--- config.mk ---
export PLATFORM = asap7
export DESIGN_NAME = axi4_chk_len_fifo
export DESIGN_NICKNAME = d
export VERILOG_FILES = /design/src/rtl/axi4_protocol_checker_pkg.sv /design/src/rtl/axi4_chk_len_fifo.sv
export SDC_FILE = /design/constraint.sdc
export NUM_CORES = 1
export LEC_CHECK = 0
export BUFFER_PORTS_ARGS = -buffer_cell BUFx2_ASAP7_75t_R
export CAP_MARGIN = 40
export CORE_ASPECT_RATIO = 1.2
export CORE_MARGIN = 1.5
export CORE_UTILIZATION = 51
export CORNER = TC
export CTS_BUF_LIST = BUFx8_ASAP7_75t_R
export CTS_CLUSTER_SIZE = 10
export DETAILED_ROUTE_END_ITERATION = 7
export GPL_ROUTABILITY_DRIVEN = 0
export HOLD_SLACK_MARGIN = 12.0
export PLACE_DENSITY = 0.8
export SLEW_MARGIN = 5
export SYNTH_ARGS = -nofsm -noshare
export SYNTH_HDL_FRONTEND = slang
export SYNTH_SLANG_ARGS = --single-unit
--- constraint.sdc ---
# times in ps, capacitances in fF
create_clock -name clk -period 360 [get_ports clk]
set_input_delay 72 -clock clk [delete_from_list [all_inputs] [get_ports clk]]
set_output_delay 72 -clock clk [all_outputs]
set_load 2 [all_outputs]
--- src/rtl/axi4_protocol_checker_pkg.sv ---
// axi_parameters: shared AXI widths and the protocol checker error codes.
// Provides axi_chk_err_e, AXI_CHK_NUM_ERR and chk_first_err().
package axi_parameters;

    localparam int ADDR_WIDTH      = 32;
    localparam int DATA_WIDTH      = 32;
    localparam int AXI_CHK_NUM_ERR = 12;

    typedef enum logic [3:0] {
        ERR_NONE          = 4'd0,
        ERR_AW_UNSTABLE   = 4'd1,
        ERR_W_UNSTABLE    = 4'd2,
        ERR_B_UNSTABLE    = 4'd3,
        ERR_AR_UNSTABLE   = 4'd4,
        ERR_R_UNSTABLE    = 4'd5,
        ERR_WLAST_EARLY   = 4'd6,
        ERR_WLAST_MISSING = 4'd7,
        ERR_W_NO_AW       = 4'd8,
        ERR_B_NO_WRITE    = 4'd9,
        ERR_RLAST_NO_READ = 4'd10,
        ERR_WR_OVERFLOW   = 4'd11,
        ERR_RD_OVERFLOW   = 4'd12
    } axi_chk_err_e;

    // Lowest set bit wins; bit n-1 carries code n.
    function automatic axi_chk_err_e chk_first_err(
        input logic [AXI_CHK_NUM_ERR-1:0] v
    );
        axi_chk_err_e e;
        e = ERR_NONE;
        for (int i = AXI_CHK_NUM_ERR - 1; i >= 0; i--) begin
            if (v[i]) e = axi_chk_err_e'(4'(i + 1));
        end
        return e;
    endfunction

endpackage

--- src/rtl/axi4_chk_len_fifo.sv ---
// axi4_chk_len_fifo: synchronous FIFO of AWLEN values awaiting W data.
// Ports: clk, rst_n, push/pop/din in; head, full, empty out.
module axi4_chk_len_fifo
    import axi_parameters::*;
#(
    parameter int WIDTH = 4,
    parameter int DEPTH = 8
) (
    input  logic             clk,
    input  logic             rst_n,
    input  logic             push,
    input  logic             pop,
    input  logic [WIDTH-1:0] din,
    output logic [WIDTH-1:0] head,
    output logic             full,
    output logic             empty
);

    localparam int PW = $clog2(DEPTH);

    logic [WIDTH-1:0] mem [DEPTH];
    logic [PW-1:0]    rd_ptr;
    logic [PW-1:0]    wr_ptr;
    logic [PW:0]      count;
    logic             do_push;
    logic             do_pop;

    assign full    = (count == (PW + 1)'(DEPTH));
    assign empty   = (count == '0);
    assign head    = mem[rd_ptr];
    assign do_pop  = pop && !empty;
    // A pop frees the slot, so push is legal even when full.
    assign do_push = push && (!full || do_pop);

    always_ff @(posedge clk) begin
        if (do_push) mem[wr_ptr] <= din;
    end

    always_ff @(posedge clk or negedge rst_n) begin
        if (!rst_n) begin
            rd_ptr <= '0;
            wr_ptr <= '0;
            count  <= '0;
        end else begin
            if (do_push) wr_ptr <= wr_ptr + 1'b1;
            if (do_pop)  rd_ptr <= rd_ptr + 1'b1;
            count <= count + (PW + 1)'(do_push) - (PW + 1)'(do_pop);
        end
    end

endmodule

--- asap7_excerpts/config.mk ---
# Some lines of asap7/config.mk
# The design's config.mk overrides what is set with ?=.
export DONT_USE_CELLS          = *x1p*_ASAP7* *xp*_ASAP7*
export DONT_USE_CELLS          += SDF* ICG*
export IO_PLACER_H             ?= M4
export IO_PLACER_V             ?= M5
export PLACE_DENSITY ?= 0.60
export MIN_ROUTING_LAYER       ?= M2
export MIN_CLK_ROUTING_LAYER   ?= M4
export MAX_ROUTING_LAYER       ?= M7
--- asap7_excerpts/tech.lef ---
# Some lines of asap7/lef/asap7_tech_1x_201209.lef
LAYER M1
  TYPE ROUTING ;
  DIRECTION VERTICAL ;
  PITCH 0.036 ;
  WIDTH 0.018 ;
END M1
LAYER M2
  TYPE ROUTING ;
  DIRECTION HORIZONTAL ;
  WIDTH 0.018 ;
  PITCH 0.045 0.036 ;
END M2
LAYER M3
  TYPE ROUTING ;
  DIRECTION VERTICAL ;
  PITCH 0.036 ;
  WIDTH 0.018 ;
END M3
LAYER M4
  TYPE ROUTING ;
  DIRECTION HORIZONTAL ;
  PITCH 0.048 ;
  WIDTH 0.024 ;
END M4
LAYER M5
  TYPE ROUTING ;
  DIRECTION VERTICAL ;
  PITCH 0.048 ;
  WIDTH 0.024 ;
END M5
LAYER M6
  TYPE ROUTING ;
  DIRECTION HORIZONTAL ;
  PITCH 0.064 ;
  WIDTH 0.032 ;
END M6
LAYER M7
  TYPE ROUTING ;
  DIRECTION VERTICAL ;
  PITCH 0.064 ;
  WIDTH 0.032 ;
  TYPE ROUTING ;
  DIRECTION VERTICAL ;
END M7
# Some lines of asap7/lef/asap7sc7p5t_28_R_1x_220121a.lef
SITE asap7sc7p5t
  CLASS CORE ;
  SIZE 0.054 BY 0.270 ;
END asap7sc7p5t
--- asap7_excerpts/setRC.tcl ---
# Some lines of asap7/setRC.tcl
# kohm/um and fF/um, for estimates until the routed wires are extracted.
set_layer_rc -layer M2 -resistance 4.62311E-02 -capacitance 1.84542E-01
set_layer_rc -layer M3 -resistance 3.63251E-02 -capacitance 1.53955E-01
set_layer_rc -layer M4 -resistance 2.03083E-02 -capacitance 1.89434E-01
set_layer_rc -layer M5 -resistance 1.93005E-02 -capacitance 1.71593E-01
set_layer_rc -layer M6 -resistance 1.18619E-02 -capacitance 1.76146E-01
set_layer_rc -layer M7 -resistance 1.25311E-02 -capacitance 1.47030E-01
set_wire_rc -signal -resistance 3.23151E-02 -capacitance 1.73323E-01
set_wire_rc -clock -resistance 5.13971E-02 -capacitance 1.44549E-01
--- asap7_excerpts/cells.lib ---
/* Parts of the Liberty data used for synthesis and timing (excerpt, values as in the source).
   Cells: for some kinds of gate, the type with the most instances after synthesis of run 1. Some
   cells of the worst setup path after layout of run 1 are included. Some of that path's arcs have
   their delay table, with only the index points near the path's slews and loads. Where several
   tables fit an arc's edges, the slowest sets its delay; tables that set no delay on this path are
   left out. All files have the units and conditions of the first. Other cells, attributes and
   tables are omitted. */
/* asap7/lib/NLDM/asap7sc7p5t_AO_RVT_TT_nldm_211120.lib.gz */
library (asap7sc7p5t_AO_RVT_TT_nldm_211120) {
  delay_model : table_lookup;
  capacitive_load_unit (1,ff);
  leakage_power_unit : "1pW";
  time_unit : "1ps";
  voltage_unit : "1V";
  nom_temperature : 25;
  nom_voltage : 0.7;
  operating_conditions (PVT_0P7V_25C) {
    process : 1;
    temperature : 25;
    voltage : 0.7;
  }
  cell (AOI21x1_ASAP7_75t_R) {
    area : 0.11664;
    leakage_power () {
      value : 126.959;
    }
    pin (Y) {
      direction : output;
      function : "(!A1 * !B) + (!A2 * !B)";
      max_capacitance : 23.04;
    }
    pin (A1) {
      direction : input;
      capacitance : 1.11252;
    }
    pin (A2) {
      direction : input;
      capacitance : 0.963289;
    }
    pin (B) {
      direction : input;
      capacitance : 1.13437;
    }
  }
}
/* asap7/lib/NLDM/asap7sc7p5t_INVBUF_RVT_TT_nldm_220122.lib.gz */
library (asap7sc7p5t_INVBUF_RVT_TT_nldm_211120) {
  lu_table_template (delay_template_7x7_x1) {
    variable_1 : input_net_transition;
    variable_2 : total_output_net_capacitance;
  }
  cell (BUFx3_ASAP7_75t_R) {
    area : 0.08748;
    pin (Y) {
      direction : output;
      function : "A";
      max_capacitance : 92.16;
      timing () {
        related_pin : "A";
        timing_sense : positive_unate;
        timing_type : combinational;
        cell_rise (delay_template_7x7_x1) {
          index_1 ("20, 40, 80");
          index_2 ("11.52, 23.04, 46.08");
          values ( \
            "34.7612, 50.1283, 80.6707", \
            "40.228, 55.5787, 85.9752", \
            "47.4627, 62.842, 93.3083" \
          );
        }
      }
    }
    pin (A) {
      direction : input;
      capacitance : 0.62959;
    }
  }
  cell (INVx1_ASAP7_75t_R) {
    area : 0.04374;
    leakage_power () {
      value : 51.1588;
    }
    pin (Y) {
      direction : output;
      function : "!A";
      max_capacitance : 46.08;
    }
    pin (A) {
      direction : input;
      capacitance : 0.619928;
    }
  }
}
/* asap7/lib/NLDM/asap7sc7p5t_OA_RVT_TT_nldm_211120.lib.gz */
library (asap7sc7p5t_OA_RVT_TT_nldm_211120) {
  lu_table_template (delay_template_7x7_x1) {
    variable_1 : input_net_transition;
    variable_2 : total_output_net_capacitance;
  }
  cell (OA211x2_ASAP7_75t_R) {
    area : 0.11664;
    pin (Y) {
      direction : output;
      function : "(A1 * B * C) + (A2 * B * C)";
      max_capacitance : 92.16;
      timing () {
        related_pin : "B";
        timing_sense : positive_unate;
        timing_type : combinational;
        when : "(A1 * A2 * C)";
        cell_fall (delay_template_7x7_x1) {
          index_1 ("10, 20, 40");
          index_2 ("1.44, 2.88");
          values ( \
            "36.8354, 40.8781", \
            "40.1358, 44.159", \
            "47.7278, 51.6978" \
          );
        }
      }
    }
    pin (A1) {
      direction : input;
      capacitance : 0.488092;
    }
    pin (A2) {
      direction : input;
      capacitance : 0.516908;
    }
    pin (B) {
      direction : input;
      capacitance : 0.393812;
    }
    pin (C) {
      direction : input;
      capacitance : 0.404454;
    }
  }
}
/* asap7/lib/NLDM/asap7sc7p5t_SEQ_RVT_TT_nldm_220123.lib */
library (asap7sc7p5t_SEQ_RVT_TT_nldm_220123) {
  lu_table_template (delay_template_7x7) {
    variable_1 : input_net_transition;
    variable_2 : total_output_net_capacitance;
  }
  cell (DFFASRHQNx1_ASAP7_75t_R) {
    area : 0.37908;
    pin (QN) {
      direction : output;
      function : "IQN";
      max_capacitance : 46.08;
      timing () {
        related_pin : "CLK";
        timing_sense : non_unate;
        timing_type : rising_edge;
        cell_rise (delay_template_7x7) {
          index_1 ("5, 10, 20");
          index_2 ("1.44, 2.88, 5.76");
          values ( \
            "56.4726, 65.0016, 79.1087", \
            "58.1956, 66.7304, 80.8384", \
            "61.5683, 70.0939, 84.197" \
          );
        }
      }
    }
    pin (CLK) {
      direction : input;
      capacitance : 0.462899;
    }
    pin (D) {
      direction : input;
      capacitance : 0.561679;
    }
    pin (RESETN) {
      direction : input;
      capacitance : 0.73979;
    }
    pin (SETN) {
      direction : input;
      capacitance : 1.07945;
    }
    ff (IQN,IQNN) {
      clear : "!SETN";
      clocked_on : "CLK";
      next_state : "!D";
      preset : "!RESETN";
    }
  }
  cell (DFFHQNx1_ASAP7_75t_R) {
    area : 0.2916;
    leakage_power () {
      value : 229.737;
    }
    pin (QN) {
      direction : output;
      function : "IQN";
      max_capacitance : 46.08;
    }
    pin (CLK) {
      direction : input;
      capacitance : 0.474736;
    }
    pin (D) {
      direction : input;
      capacitance : 0.558822;
    }
    ff (IQN,IQNN) {
      clocked_on : "CLK";
      next_state : "!D";
    }
  }
}
/* asap7/lib/NLDM/asap7sc7p5t_SIMPLE_RVT_TT_nldm_211120.lib.gz */
library (asap7sc7p5t_SIMPLE_RVT_TT_nldm_211120) {
  lu_table_template (delay_template_7x7_x1) {
    variable_1 : input_net_transition;
    variable_2 : total_output_net_capacitance;
  }
  cell (NAND2x1_ASAP7_75t_R) {
    area : 0.08748;
    leakage_power () {
      value : 91.2355;
    }
    pin (Y) {
      direction : output;
      function : "(!A) + (!B)";
      max_capacitance : 46.08;
      timing () {
        related_pin : "B";
        timing_sense : negative_unate;
        timing_type : combinational;
        cell_fall (delay_template_7x7_x1) {
          index_1 ("40, 80");
          index_2 ("0.72, 1.44");
          values ( \
            "12.9037, 16.8992", \
            "15.9811, 21.3879" \
          );
        }
      }
    }
    pin (A) {
      direction : input;
      capacitance : 0.990183;
    }
    pin (B) {
      direction : input;
      capacitance : 0.990331;
    }
  }
  cell (OR3x1_ASAP7_75t_R) {
    area : 0.08748;
    pin (Y) {
      direction : output;
      function : "(A) + (B) + (C)";
      max_capacitance : 46.08;
      timing () {
        related_pin : "B";
        timing_sense : positive_unate;
        timing_type : combinational;
        cell_fall (delay_template_7x7_x1) {
          index_1 ("10, 20");
          index_2 ("0.72, 1.44, 2.88");
          values ( \
            "28.5706, 32.1562, 38.094", \
            "30.9661, 34.5532, 40.4876" \
          );
        }
      }
    }
    pin (A) {
      direction : input;
      capacitance : 0.591509;
    }
    pin (B) {
      direction : input;
      capacitance : 0.553062;
    }
    pin (C) {
      direction : input;
      capacitance : 0.553348;
    }
  }
}
======== Yosys cells after proc, flatten, opt, wreduce, memory -nomap -nowiden ========
Memory sizes are Yosys's and may differ from the RTL's.
Index checks and enable logic that the tools add are counted.
storage, ports and cells
  flip-flop bits (word level) ............. 10
  memory bits (writable) .................. 32
  input bits .............................. 8
  output and inout port bits .............. 6
  word-level logic and storage cells ...... 17
  memories kept ........................... 1
cells by class
  $add $sub $neg .......................... 4
  equal/unequal tests ..................... 1
  muxes and demuxes ....................... 2
  reductions and logical operators ........ 6
memories
  memory  depth  bits a word  read ports  clocked after memory_dff  wr ports  line                     RTL
  mem     8      4            1           0                         1         axi4_chk_len_fifo.sv:21  logic [WIDTH-1:0] mem [DEPTH];
operators by type and width
  kind                                         number
  adder 3 x 1 -> 3 bit, second input constant  2
  adder 4 x 1 -> 4 bit                         1
  equality test 4 bit, second input constant   1
  logical NOT 4 bit                            1
  subtractor 4 x 1 -> 4 bit                    1
  logical AND 1 bit                            2
  logical NOT 1 bit                            2
  two-way mux 1 bit                            2
  logical OR 1 bit                             1

======== Longest topological paths before layout ========
Gate-level depths: netlist of run 1.
  depth after elaboration ................. 7
  depth in mapped cells ................... 7
  mapped depth without buffers ............ 6

======== Least setup slack after synthesis of run 1 ========
OpenSTA, ideal clock, no wires.
  path kind ............................... register to register
  start point ............................. reg count[1]
  end point ............................... reg count[2]
  library setup time ...................... 18.9 ps
  arrival ................................. 273.4 ps
  required time ........................... 341.1 ps
  setup slack ............................. 67.8 ps
  cell stages (with the launch flop) ...... 7
  path buffers ............................ 0
  period minus slack after synthesis ...... 292.2 ps
  cells stage by stage .................... DFFASRHQNx1 -> AND4x2 -> OR2x2 -> NOR2x1 -> FAx1 -> XNOR2x2 -> XNOR2x2
between the ends
  longest elaborated chain between the ends .. 7
  elaborated cells between the ends (all ways) .. 9
  those cells by class .................... add/sub: 2; eq/ne: 1; reduce/logical: 6
RTL lines
  item                         line                     RTL
  start, declared              axi4_chk_len_fifo.sv:24  logic [PW:0] count;
  start signal, assigned       axi4_chk_len_fifo.sv:47  count <= count + (PW + 1)'(do_push) - (PW + 1)'(do_pop);
  logical NOT 4 bit *          axi4_chk_len_fifo.sv:29  assign empty = (count == '0);
  named net empty              axi4_chk_len_fifo.sv:16  output logic empty
  logical NOT 1 bit *          axi4_chk_len_fifo.sv:31  assign do_pop = pop && !empty;
  logical AND 1 bit *          axi4_chk_len_fifo.sv:31
  logical OR 1 bit             axi4_chk_len_fifo.sv:33  assign do_push = push && (!full || do_pop);
  logical AND 1 bit            axi4_chk_len_fifo.sv:33
  adder 4 x 1 -> 4 bit         axi4_chk_len_fifo.sv:47
  subtractor 4 x 1 -> 4 bit *  axi4_chk_len_fifo.sv:47
Mark *: on every way through the listed nets, which the timed path passes. The rest lies on a longest branch.
A chain may end at the register's enable or synchronous reset.

======== Worst setup path in the final report of run 1 ========
  start point ............................. reg rd_ptr[0]
  end point ............................... out head[1]
between the ends
  longest elaborated chain between the ends .. 1
RTL lines
  item                    line                     RTL
  start, declared         axi4_chk_len_fifo.sv:22  logic [PW-1:0] rd_ptr;
  start signal, assigned  axi4_chk_len_fifo.sv:46  if (do_pop) rd_ptr <= rd_ptr + 1'b1;
  memory (8 x 4 bit)      -
  end, declared           axi4_chk_len_fifo.sv:14  output logic [WIDTH-1:0] head,
Every way passes these cells.

======== The excerpt's cells in the synthesized netlist of run 1 ========
cells by type
  cell type         number  area (um^2)
  DFFHQNx1          32      9.331
  AOI21x1           28      3.266
  INVx1             25      1.094
  NAND2x1           14      1.225
  OA211x2           12      1.400
  DFFASRHQNx1       10      3.791
  OR3x1             6       0.525
  other types (22)  111     11.839
  total             238     32.470

======== Slew, load and delay along the final worst setup path of run 1 ========
Loads are pin plus wire capacitance. Wire resistance can move a delay away from a plain table lookup.
start of the path
  path kind ............................... register to output
  clock arrival at the launching flip-flop .. 46.9 ps
arc by arc
  cell type    pins       edge in and out  input wire delay (ps)  input transition (ps)  output load (fF)  cell delay (ps)  output arrival (ps)
  DFFASRHQNx1  CLK to QN  rise to rise     0.0                    15.1                   1.56              60.5             107.4
  BUFx3        A to Y     rise to rise     0.2                    27.5                   18.00             42.7             150.3
  NAND2x1      B to Y     rise to fall     6.0                    63.8                   0.52              13.4             169.7
  OA211x2      B to Y     fall to fall     0.0                    16.5                   1.30              38.5             208.3
  OR3x1        B to Y     fall to fall     0.2                    14.9                   0.69              29.6             238.1
  OA21x2       B to Y     fall to fall     0.1                    12.1                   0.64              17.8             256.0
  BUFx2        A to Y     fall to fall     0.0                    9.3                    2.23              21.5             277.5
end of the path
  arrival ................................. 277.7 ps
  required time ........................... 288.0 ps
  setup slack ............................. 10.3 ps

==> results of run 1 <==
-- worst min path at each step --
stage,to,slack (ps),cells past startpoint
CTS,wr_ptr[0],24,1
global placement,mem[7][2],66,2
global route,wr_ptr[1],22,1
detailed placement,mem[7][2],65,2
floorplan,count[0],51,0
finish,wr_ptr[2],23,1
-- area by class of cell --
cell class | count | area (µm²)
Tie cell | 10 | 0.437
Inverter | 26 | 1.18
Clock inverter | 3 | 0.131
Sequential cell | 42 | 13.1
Timing Repair Buffer | 18 | 1.44
Clock buffer | 5 | 0.875
Fill cell | 316 | 24.7
Tap cell | 62 | 1.81
Multi-Input combinational cell | 158 | 16.8
-- Yosys cell counts --
cell type / number
NAND2x2: 1
BUFx6f: 4
XOR2x2: 1
AO21x1: 19
BUFx2: 6
AND2x2: 3
AND4x1: 10
AND4x2: 1
XNOR2x2: 8
OR4x1: 1
AND2x4: 5
BUFx12f: 1
OR2x2: 5
FAx1: 1
AO21x2: 19
INVx4: 1
INVx1: 25
AOI21x1: 28
DFFHQNx1: 32
OR5x1: 1
TIEHIx1: 1
OR3x1: 6
NOR2x1: 4
OA211x2: 12
OA21x2: 6
AND3x1: 8
DFFASRHQNx1: 10
OAI21x1: 5
NAND2x1: 14
-- worst register-to-register path, delay by kind of cell, from the launching register on --
kind            cells  stage delay, ps
compound gates      1              23
buf+inv             2              74
flops               1              82
simple gates        2             133
-- report_power, final --
| part | switching [mW] | internal (mW) |
|---|---|---|
| Clock | 0.0438 | 0.0489 |
| Sequential | 0.0696 | 0.264 |
| Combinational | 0.161 | 0.213 |
-- flip-flops by register name, summed over array words and instances, names as in the netlist --
register / flops
rd_ptr: 3
wr_ptr: 3
mem: 32
count: 4
-- through the flow --
| stage | util | cells | setup WS (ps) | cell area [µm²] | hold WS, ps |
|---|---|---|---|---|---|
| detailed placement | 0.575 | 316 | 50.7 | 34.8 | 65.1 |
| finish | 0.592 | 324 | 10.3 | 35.8 | 23.2 |
| global route | 0.592 | 324 | 2.32 | 35.8 | 22.1 |
| CTS | 0.592 | 324 | 12.7 | 35.8 | 24.1 |
| global placement | 0.575 | 316 | 57.0 | 34.8 | 65.6 |
| floorplan | - | 247 | 67.8 | 32.9 | 50.8 |
-- cells in the final DEF, fill, tap and decap left out --
master	synthesis	layout
OR5x1	1	1
AND4x1	10	10
BUFx3	0	4
NAND2x2	1	1
AND4x2	1	1
BUFx8	0	5
DFFHQNx1	32	32
AO21x1	19	19
NAND2x1	14	14
FAx1	1	1
XNOR2x2	8	8
AO21x2	19	19
OAI21x1	5	5
AND2x4	5	5
BUFx6f	4	1
TIEHIx1	1	10
AND2x2	3	3
XOR2x2	1	1
DFFASRHQNx1	10	10
NOR2x1	4	4
OR4x1	1	1
AOI21x1	28	28
INVx4	1	1
BUFx2	6	13
INVx1	25	28
OA21x2	6	6
OR3x1	6	6
AND3x1	8	8
OR2x2	5	5
OA211x2	12	12
-- layer usage --
layer | vias up | share of wire
M1 | 851 | -
M2 | 1164 | 0.40
M3 | 91 | 0.51
M4 | 11 | 0.071
M5 | 0 | 0.020
M6 | 0 | 0
M7 | - | 0
-- cell families after synthesis --
logic type               count (synthesis)  synth area share
AO/OA/AOI/OAI                           89             0.291
AND/OR/NAND/NOR                         59             0.176
flip-flops                              42             0.404
buffers and inverters                   37            0.0759
XOR/XNOR                                 9            0.0445
adder cells (fa/ha/maj)                  1           0.00629
other                                    1           0.00135
==> metrics.md, run 1 <==
| Metric | Value |
|---|---|
| R2R Setup Slk | 44 ps |
| RSZ-0062 raised after global routing | no |
| Detail Route Antenna Nets | 0 |
| Die area | 121 µm² |
| Count of final setup violators | 0 |
| Worst path required time | between 200 and 300 ps |
| Vias per cell | 6.53 |
| Yosys synthesis warning count | 1 |
| Remaining Overflow, GRT | 0 |
| First-pass GRT wire length | a little over 900 µm |
| Clock sinks | 42 |
| CTS Hold Bufs | 0 |
| Most used routing layer in global routing | M2 |
| CP bufs+invs | 2 |
| Fin crit period | about 350 ps |
| Row count | 31 |
| Yosys top cell by area | DFFHQNx1 |
| Die Span X | 10.3 µm |
| Final Net Count | between 200 and 300 |
| Largest net degree at the start of global routing | 23 |
| Iteration-0 DRC Markers | 42 |
| Post-CTS sizing | 0 |
| Via count | ~2100 |
| Share of post-route cells with drive strength above 1 | 0.324 |
| Yosys cell types | 29 |
| P&R area growth vs syn | 10.4% |
| CTS tree | built |
| Mapped Cells | ~240 |
| Highest Clock Rate | roughly 2900 MHz |
| Grt M4 use | 0.0176 |
| Lkg Pwr | between 20 and 30 nW |
| Total global routing track utilization | 0.0571 |
| Clock Tree Root | BUFx8 |
| Tightest Pin Transition | roughly 110 ps |
| Core ar. | 60.6 µm² |
| Final Hold Fails | 0 |
| Top cell type's share of synthesized area | 0.287 |
| Cell Pwr Density | 22300 mW/mm² |
| Skew-Pair Late Insertion Delay | around 47 ps |
| Synth Register Bits | 42 |
| Post-Syn Area | 32.5 µm² |
| Clock Tree Buf Depth | 2 |
| Worst R2R Start | count[0] |
| Min-delay worst type | primary input to asynchronous set/reset pin |
| Number of global-route vias before repair | about 2000 |
| Syn Area/Cell | roughly 0.14 µm² |
| M2 wire length | ~220 µm |
| CP max FO | 22 |
| I/O pins | 14 |
| Worst setup path start | rd_ptr[0] |
| R2R cell count | 5 |
| Critical path class | flip-flop to output port |
| Relative slew slack | 0.642 |
| Fin Setup TNS | 0 ps |
| Delay-heaviest family, CP | buffers and inverters |
| DRC | 0 |
| Top cells by area, synth | DFFHQNx1 (29%), DFFASRHQNx1 (12%), AOI21x1 (10%) |
| Height of the chip | approximately 12 µm |
| Clock transition at path regs | between 15 and 20 ps |
| DPL Wire Length | a little over 400 µm |
| Max Cap Viol | 0 |
| Sequential share of the synthesized area | 0.404 |
| Period Utilization, post-route | 0.971 |
| CP Depth | 6 |
| Critical path cell sequence | BUFx3 > NAND2x1 > OA211x2 > OR3x1 > OA21x2 > BUFx2 |
| Pwr Total | 0.800 mW |
| M2 Use GR | 0.126 |
| H-Tree Level Count | 2 |
| TritonRoute pass-1 iters | 4 |
| Port bufs | 13 |
| Routed len/inst | 1.69 µm |
| Post-CTS setup buffers | 0 |
| VDD IR max | between 4 and 5 mV |
| Crit path to | head[1] |
| Inserted Diodes | 0 |
| CP max stage cell | DFFASRHQNx1 |
| Status | complete, no violations |
| Final Slew Violations | 0 |
| Cts bufs inserted | 5 |
| GR M3 Demand/Resource | 0.119 |
| Startpoint Class | flip-flop |
| M3 wire length | approximately 280 µm |
| Crit Reg-Reg Endpoint | mem[2][2] |
| Crit path largest cell delay | 61 ps |
| Crit. End Element | output port |
| Initial core utilization | 0.536 |
| Crit path DAT | about 280 ps |
| M4 wire len | 39 µm |
| DRT Wirelength | ~550 µm |
| Skew final | between 2 and 2.5 ps |
Note: power is estimated with default switching activity, not from simulation.
==> inputs of run 2 (changes only) <==
Settings changed: CORE_MARGIN 1.5 to unset, CORE_UTILIZATION 51 to 50, PLACE_DENSITY 0.8 to 0.78, SLEW_MARGIN 5 to 25.
==> run 2 against run 1 <==
Effect of this change: design area increased by 0.57%; die area decreased by 16%; maximum frequency increased by 1.0%; worst setup slack improved by 3.6 ps; largest cell class unchanged; via count increased by 0.85%; critical path depth unchanged; sequential share of layout area decreased by 0.21 points.
==> metrics.md, run 2 (synthesis results as in run 1) <==
| Metric | Value |
|---|---|
| Via count | 2135 |
| CP Depth | 6 |
| CP bufs+invs | 2 |
| Hold Slack | 23.0 ps |
| RSZ-0062 raised after global routing | no |
| Initial core utilization | 0.516 |
| Worst setup path start | rd_ptr[0] |
| CTS Hold Bufs | 0 |
| Clock sinks | 42 |
| Crit path largest cell delay | ~60 ps |
| CTS tree | built |
| I/O pins | 14 |
| Largest net degree at the start of global routing | 24 |
| Worst R2R Start | count[1] |
| Switching power | approximately 0.28 mW |
| Skew final | about 3.4 ps |
| Pwr Total | just over 0.8 mW |
| Height of the chip | 10.8 µm |
| VDD IR max | roughly 4.4 mV |
| Post-CTS sizing | 0 |
| Remaining Overflow, GRT | 0 |
| Most frequent cells in the layout | DFFHQNx1 (32), AOI21x1 (28), INVx1 (25) |
| Max Cap Viol | 0 |
| Final Net Count | 270 |
| Highest Clock Rate | about 2900 MHz |
| Cts bufs inserted | 5 |
| Final Hold Fails | 0 |
| Tightest Pin Transition | about 91 ps |
| CP max stage cell | DFFASRHQNx1 |
| R2R Setup Slk | ~60 ps |
| Vias per cell | 6.55 |
| Clock Tree Root | BUFx8 |
| Fin Setup TNS | 0 ps |
| Flop pwr share | 0.405 |
| P&R area growth vs syn | 11.0% |
| Core ar. | roughly 63 µm² |
| Post-route cell area | approximately 36 µm² |
| R2R cell count | 6 |
| Share of post-route cells with drive strength above 1 | 0.336 |
| Die area | 101 µm² |
| Status | complete, no violations |
| Grt M4 use | 0.0189 |
| CP max FO | 22 |
| Row count | 32 |
| Startpoint Class | flip-flop |
| Skew-Pair Late Insertion Delay | roughly 49 ps |
| Clk pwr share | 0.132 |
| Crit path DAT | between 200 and 300 ps |
| Fill cell count | between 300 and 400 |
| Largest reg by FF count | mem |
| Number of global-route vias before repair | 2035 |
| Logic gate share of total power | 0.463 |
| Most used routing layer in global routing | M3 |
| Delay-heaviest family, CP | buffers and inverters |
| M2 Use GR | 0.153 |
| Area of the multi-input gates | ~17 µm² |
| FF/Latch Area | around 13 µm² |
| Period Utilization, post-route | 0.961 |
| Cell Pwr Density | between 20000 and 25000 mW/mm² |
| Detail Route Antenna Nets | 0 |
| Final Slew Violations | 0 |
| Crit Reg-Reg Endpoint | count[2] |
| Min-delay worst type | primary input to asynchronous set/reset pin |
| Internal Power | ~0.54 mW |
| Critical path class | flip-flop to output port |
| GR M3 Demand/Resource | 0.163 |
| First-pass GRT wire length | around 950 µm |
| Total global routing track utilization | 0.0738 |
| Clock Tree Buf Depth | 2 |
| Post-CTS setup buffers | 0 |
| Worst path required time | ~290 ps |
| TritonRoute pass-1 iters | 3 |
| Inserted Diodes | 0 |
| DRT Wirelength | around 560 µm |
| Regs by FF count | mem (32), count (4) |
| Routed len/inst | 1.71 µm |
| Critical path cell sequence | BUFx3 > NAND2x1 > OA211x2 > OR3x1 > OA21x2 > BUFx2 |
| Count of final setup violators | 0 |
| Most common cell after layout, fill and taps aside | DFFHQNx1 |
| Lkg Pwr | between 20 and 30 nW |
| Max reg flops | 32 |
| Sw Share | 0.343 |
| Clock transition at path regs | 18 ps |
| DRC | 0 |
| Crit. End Element | output port |
| Fin crit period | between 300 and 400 ps |
| Relative slew slack | 0.715 |
| H-Tree Level Count | 2 |
| Crit path to | head[3] |
| DPL Wire Length | approximately 410 µm |
| Placed cell areas | roughly 35 µm² |
| Die Span X | 9.36 µm |
| Port bufs | 13 |
| Iteration-0 DRC Markers | 94 |
| Fin util | 0.572 |
run 2: cell count changes in the layout (fill, tap and decap cells not counted), sizes merged:
cell and change:
BUF +1, INV -1
run 2: final cells by class:
type,count,share of cell area
multi-input combinational,158,0.467
sequential,42,0.364
tap,64,0.0518
timing repair buffer,18,0.0384
inverter,26,0.0328
clock buffer,6,0.0291
tie,10,0.0121
clock inverter,2,0.00445
run 2: metal layers:
layer | vias to the layer above | wire length (µm)
M7 | - | 0
M5 | 0 | 10
M1 | 851 | -
M6 | 0 | 0
M3 | 96 | 299
M4 | 11 | 42
M2 | 1177 | 205
run 2: worst min path at each step:
stage | from | endpoint | slack (ps)
after global routing | rst_n | rd_ptr[0] | 21
after global placement | mem[7][3] | mem[7][3] | 65
after CTS | rst_n | rd_ptr[0] | 23
final | rst_n | rd_ptr[2] | 23
after floorplan | rst_n | count[0] | 51
after detailed placement | mem[7][2] | mem[7][2] | 65
run 2: stage by stage:
step / cells / setup WS (ps)
2_1_floorplan: 247 / 67.8
3_3_place_gp: 318 / 67.6
3_5_place_dp: 318 / 63.1
4_1_cts: 326 / 13.9
5_1_grt: 326 / 4.63
6_report: 326 / 13.9
run 2: power groups by stage:
stage	registers [mW]	clock network, mW	logic (mW)
detailed placement	0.335	0	0.378
CTS	0.330	0.108	0.379
finish	0.331	0.108	0.378
global placement	0.334	0	0.374
floorplan	0.328	0	0.330
global route	0.335	0.114	0.396
==> inputs of run 3 (changes only) <==
Settings changed: BUFFER_PORTS_ARGS -buffer_cell BUFx2_ASAP7_75t_R to -buffer_cell BUFx3_ASAP7_75t_R.
==> run 3 against run 2 <==
Effect of this change: global-route usage is 0.52 points lower; largest power group unchanged; total power hardly changed; clock-buffer cell count stayed put; combinational power is 1% higher; largest cell class unchanged; worst setup slack better by 1.1 ps.
==> metrics.md, run 3 (synthesis results as in run 1) <==
| Metric | Value |
|---|---|
| TritonRoute pass-1 iters | 3 |
| Number of global-route vias before repair | between 1500 and 2000 |
| Core ar. | 63.0 µm² |
| Initial core utilization | 0.516 |
| Area of the multi-input gates | 16.8 µm² |
| Most common cell after layout, fill and taps aside | DFFHQNx1 |
| Share of post-route cells with drive strength above 1 | 0.331 |
| Highest Clock Rate | between 2000 and 3000 MHz |
| Routed len/inst | ~1.6 µm |
| Fin util | 0.574 |
| Fin crit period | roughly 350 ps |
| Relative slew slack | 0.753 |
| Height of the chip | ~11 µm |
| DRC | 0 |
| I/O pins | 14 |
| Die area | 101 µm² |
| Final non-filler cell total | roughly 320 |
| Critical path class | flip-flop to output port |
| CTS Hold Bufs | 0 |
| Cts bufs inserted | 5 |
| Final Net Count | ~270 |
| Clock sinks | between 40 and 50 |
| First-pass GRT wire length | between 800 and 900 µm |
| Die Span X | between 9 and 10 µm |
| Largest reg by FF count | mem |
| Skew final | between 1.5 and 2 ps |
| Status | complete, no violations |
| Crit. End Element | output port |
| Remaining Overflow, GRT | 0 |
| Cell Pwr Density | approximately 23000 mW/mm² |
| Max Cap Viol | 0 |
| CP max FO | 22 |
| Row count | 32 |
| VDD IR max | around 4.3 mV |
| FF/Latch Area | 13.1 µm² |
| Startpoint Class | flip-flop |
| H-Tree Level Count | 2 |
| Detail Route Antenna Nets | 0 |
| Post-CTS setup buffers | 0 |
| Min-delay worst type | primary input to asynchronous set/reset pin |
| Placed cell areas | around 35 µm² |
| Via count | approximately 2100 |
| Fin Setup TNS | 0 ps |
| CTS tree | built |
| Clock Tree Buf Depth | 2 |
| Period Utilization, post-route | 0.958 |
| P&R area growth vs syn | 11.4% |
| DRT Wirelength | ~530 µm |
| Post-CTS sizing | 0 |
| Skew-Pair Late Insertion Delay | 47 ps |
| Crit path DAT | 273 ps |
| Largest net degree at the start of global routing | 45 |
| Total global routing track utilization | 0.0686 |
| Final Slew Violations | 0 |
| Post-route cell area | 36.2 µm² |
| Tightest Pin Transition | between 70 and 80 ps |
| Count of final setup violators | 0 |
| DPL Wire Length | 399 µm |
| Final Hold Fails | 0 |
| Vias per cell | roughly 6.4 |
| Most frequent cells in the layout | DFFHQNx1 (32), AOI21x1 (28), INVx1 (25) |
| Lkg Pwr | 27.6 nW |
| Clock Tree Root | BUFx8 |
| Max reg flops | 32 |
| Port bufs | 13 |
| RSZ-0062 raised after global routing | no |
| Worst path required time | between 200 and 300 ps |
| Regs by FF count | mem (32), count (4) |
| Iteration-0 DRC Markers | 50 |
| Clock transition at path regs | 16 ps |
| Fill cell count | 319 |
| Placed insts | 317 |
| Inserted Diodes | 0 |
## run 3: cell count changes in the layout (fill, tap and decap cells not counted)
| cell | delta |
|---|---|
| BUFx10 | +1 |
| BUFx2 | -13 |
| BUFx3 | +11 |
| INVx4 | -1 |
## run 3: through the flow
| step | total power [mW] | setup slack, ps | hold slack (ps) |
|---|---|---|---|
| floorplan | 0.659 | 67.8 | 50.8 |
| global placement | 0.715 | 68.1 | 65.1 |
| detailed placement | 0.719 | 64.7 | 65.6 |
| CTS | 0.819 | 15.5 | 18.5 |
| global route | 0.845 | 5.51 | 16.9 |
| finish | 0.816 | 14.9 | 17.7 |
## run 3: final cells by class
| type | count | area share |
|---|---|---|
| Multi-Input combinational cell | 158 | 0.466 |
| Sequential cell | 42 | 0.363 |
| Tap cell | 64 | 0.0516 |
| Timing Repair Buffer | 17 | 0.0443 |
| Inverter | 26 | 0.0326 |
| Clock buffer | 6 | 0.0290 |
| Tie cell | 10 | 0.0121 |
| Clock inverter | 1 | 0.00202 |
## run 3: where the power goes
part | internal (mW) | switching [mW] | total, mW
Clock | 0.0577 | 0.0453 | 0.103
Sequential | 0.264 | 0.0659 | 0.329
Combinational | 0.220 | 0.163 | 0.383
Total | 0.542 | 0.274 | 0.816
## run 3: per-layer routing
metal | wire length (µm) | GRT usage | up-vias
M5 | 9 | 0.0182 | 0
M3 | 273 | 0.149 | 81
M1 | - | - | 848
M4 | 31 | 0.0181 | 10
M7 | 0 | 0 | -
M6 | 0 | 0 | 0
M2 | 213 | 0.146 | 1139
## run 3: final timing paths
kind	startpoint	to	slack, ps	depth (start not counted)
min	rst_n	rd_ptr[1]	18	1
max in group asynchronous	rst_n	wr_ptr[2]	328	1
max	rd_ptr[0]	head[2]	15	6
min in group clk	din[1]	mem[5][1]	55	2
max reg2reg	count[1]	count[2]	62	6
min reg2reg	mem[7][2]	mem[7][2]	66	2
## run 3: critical path, stage by stage, from the launching register on
cell and delay (ps):
DFFASRHQNx1 59, BUFx3 44, NAND2x1 15, OA211x2 37
OR3x1 29, OA21x2 18, BUFx3 19
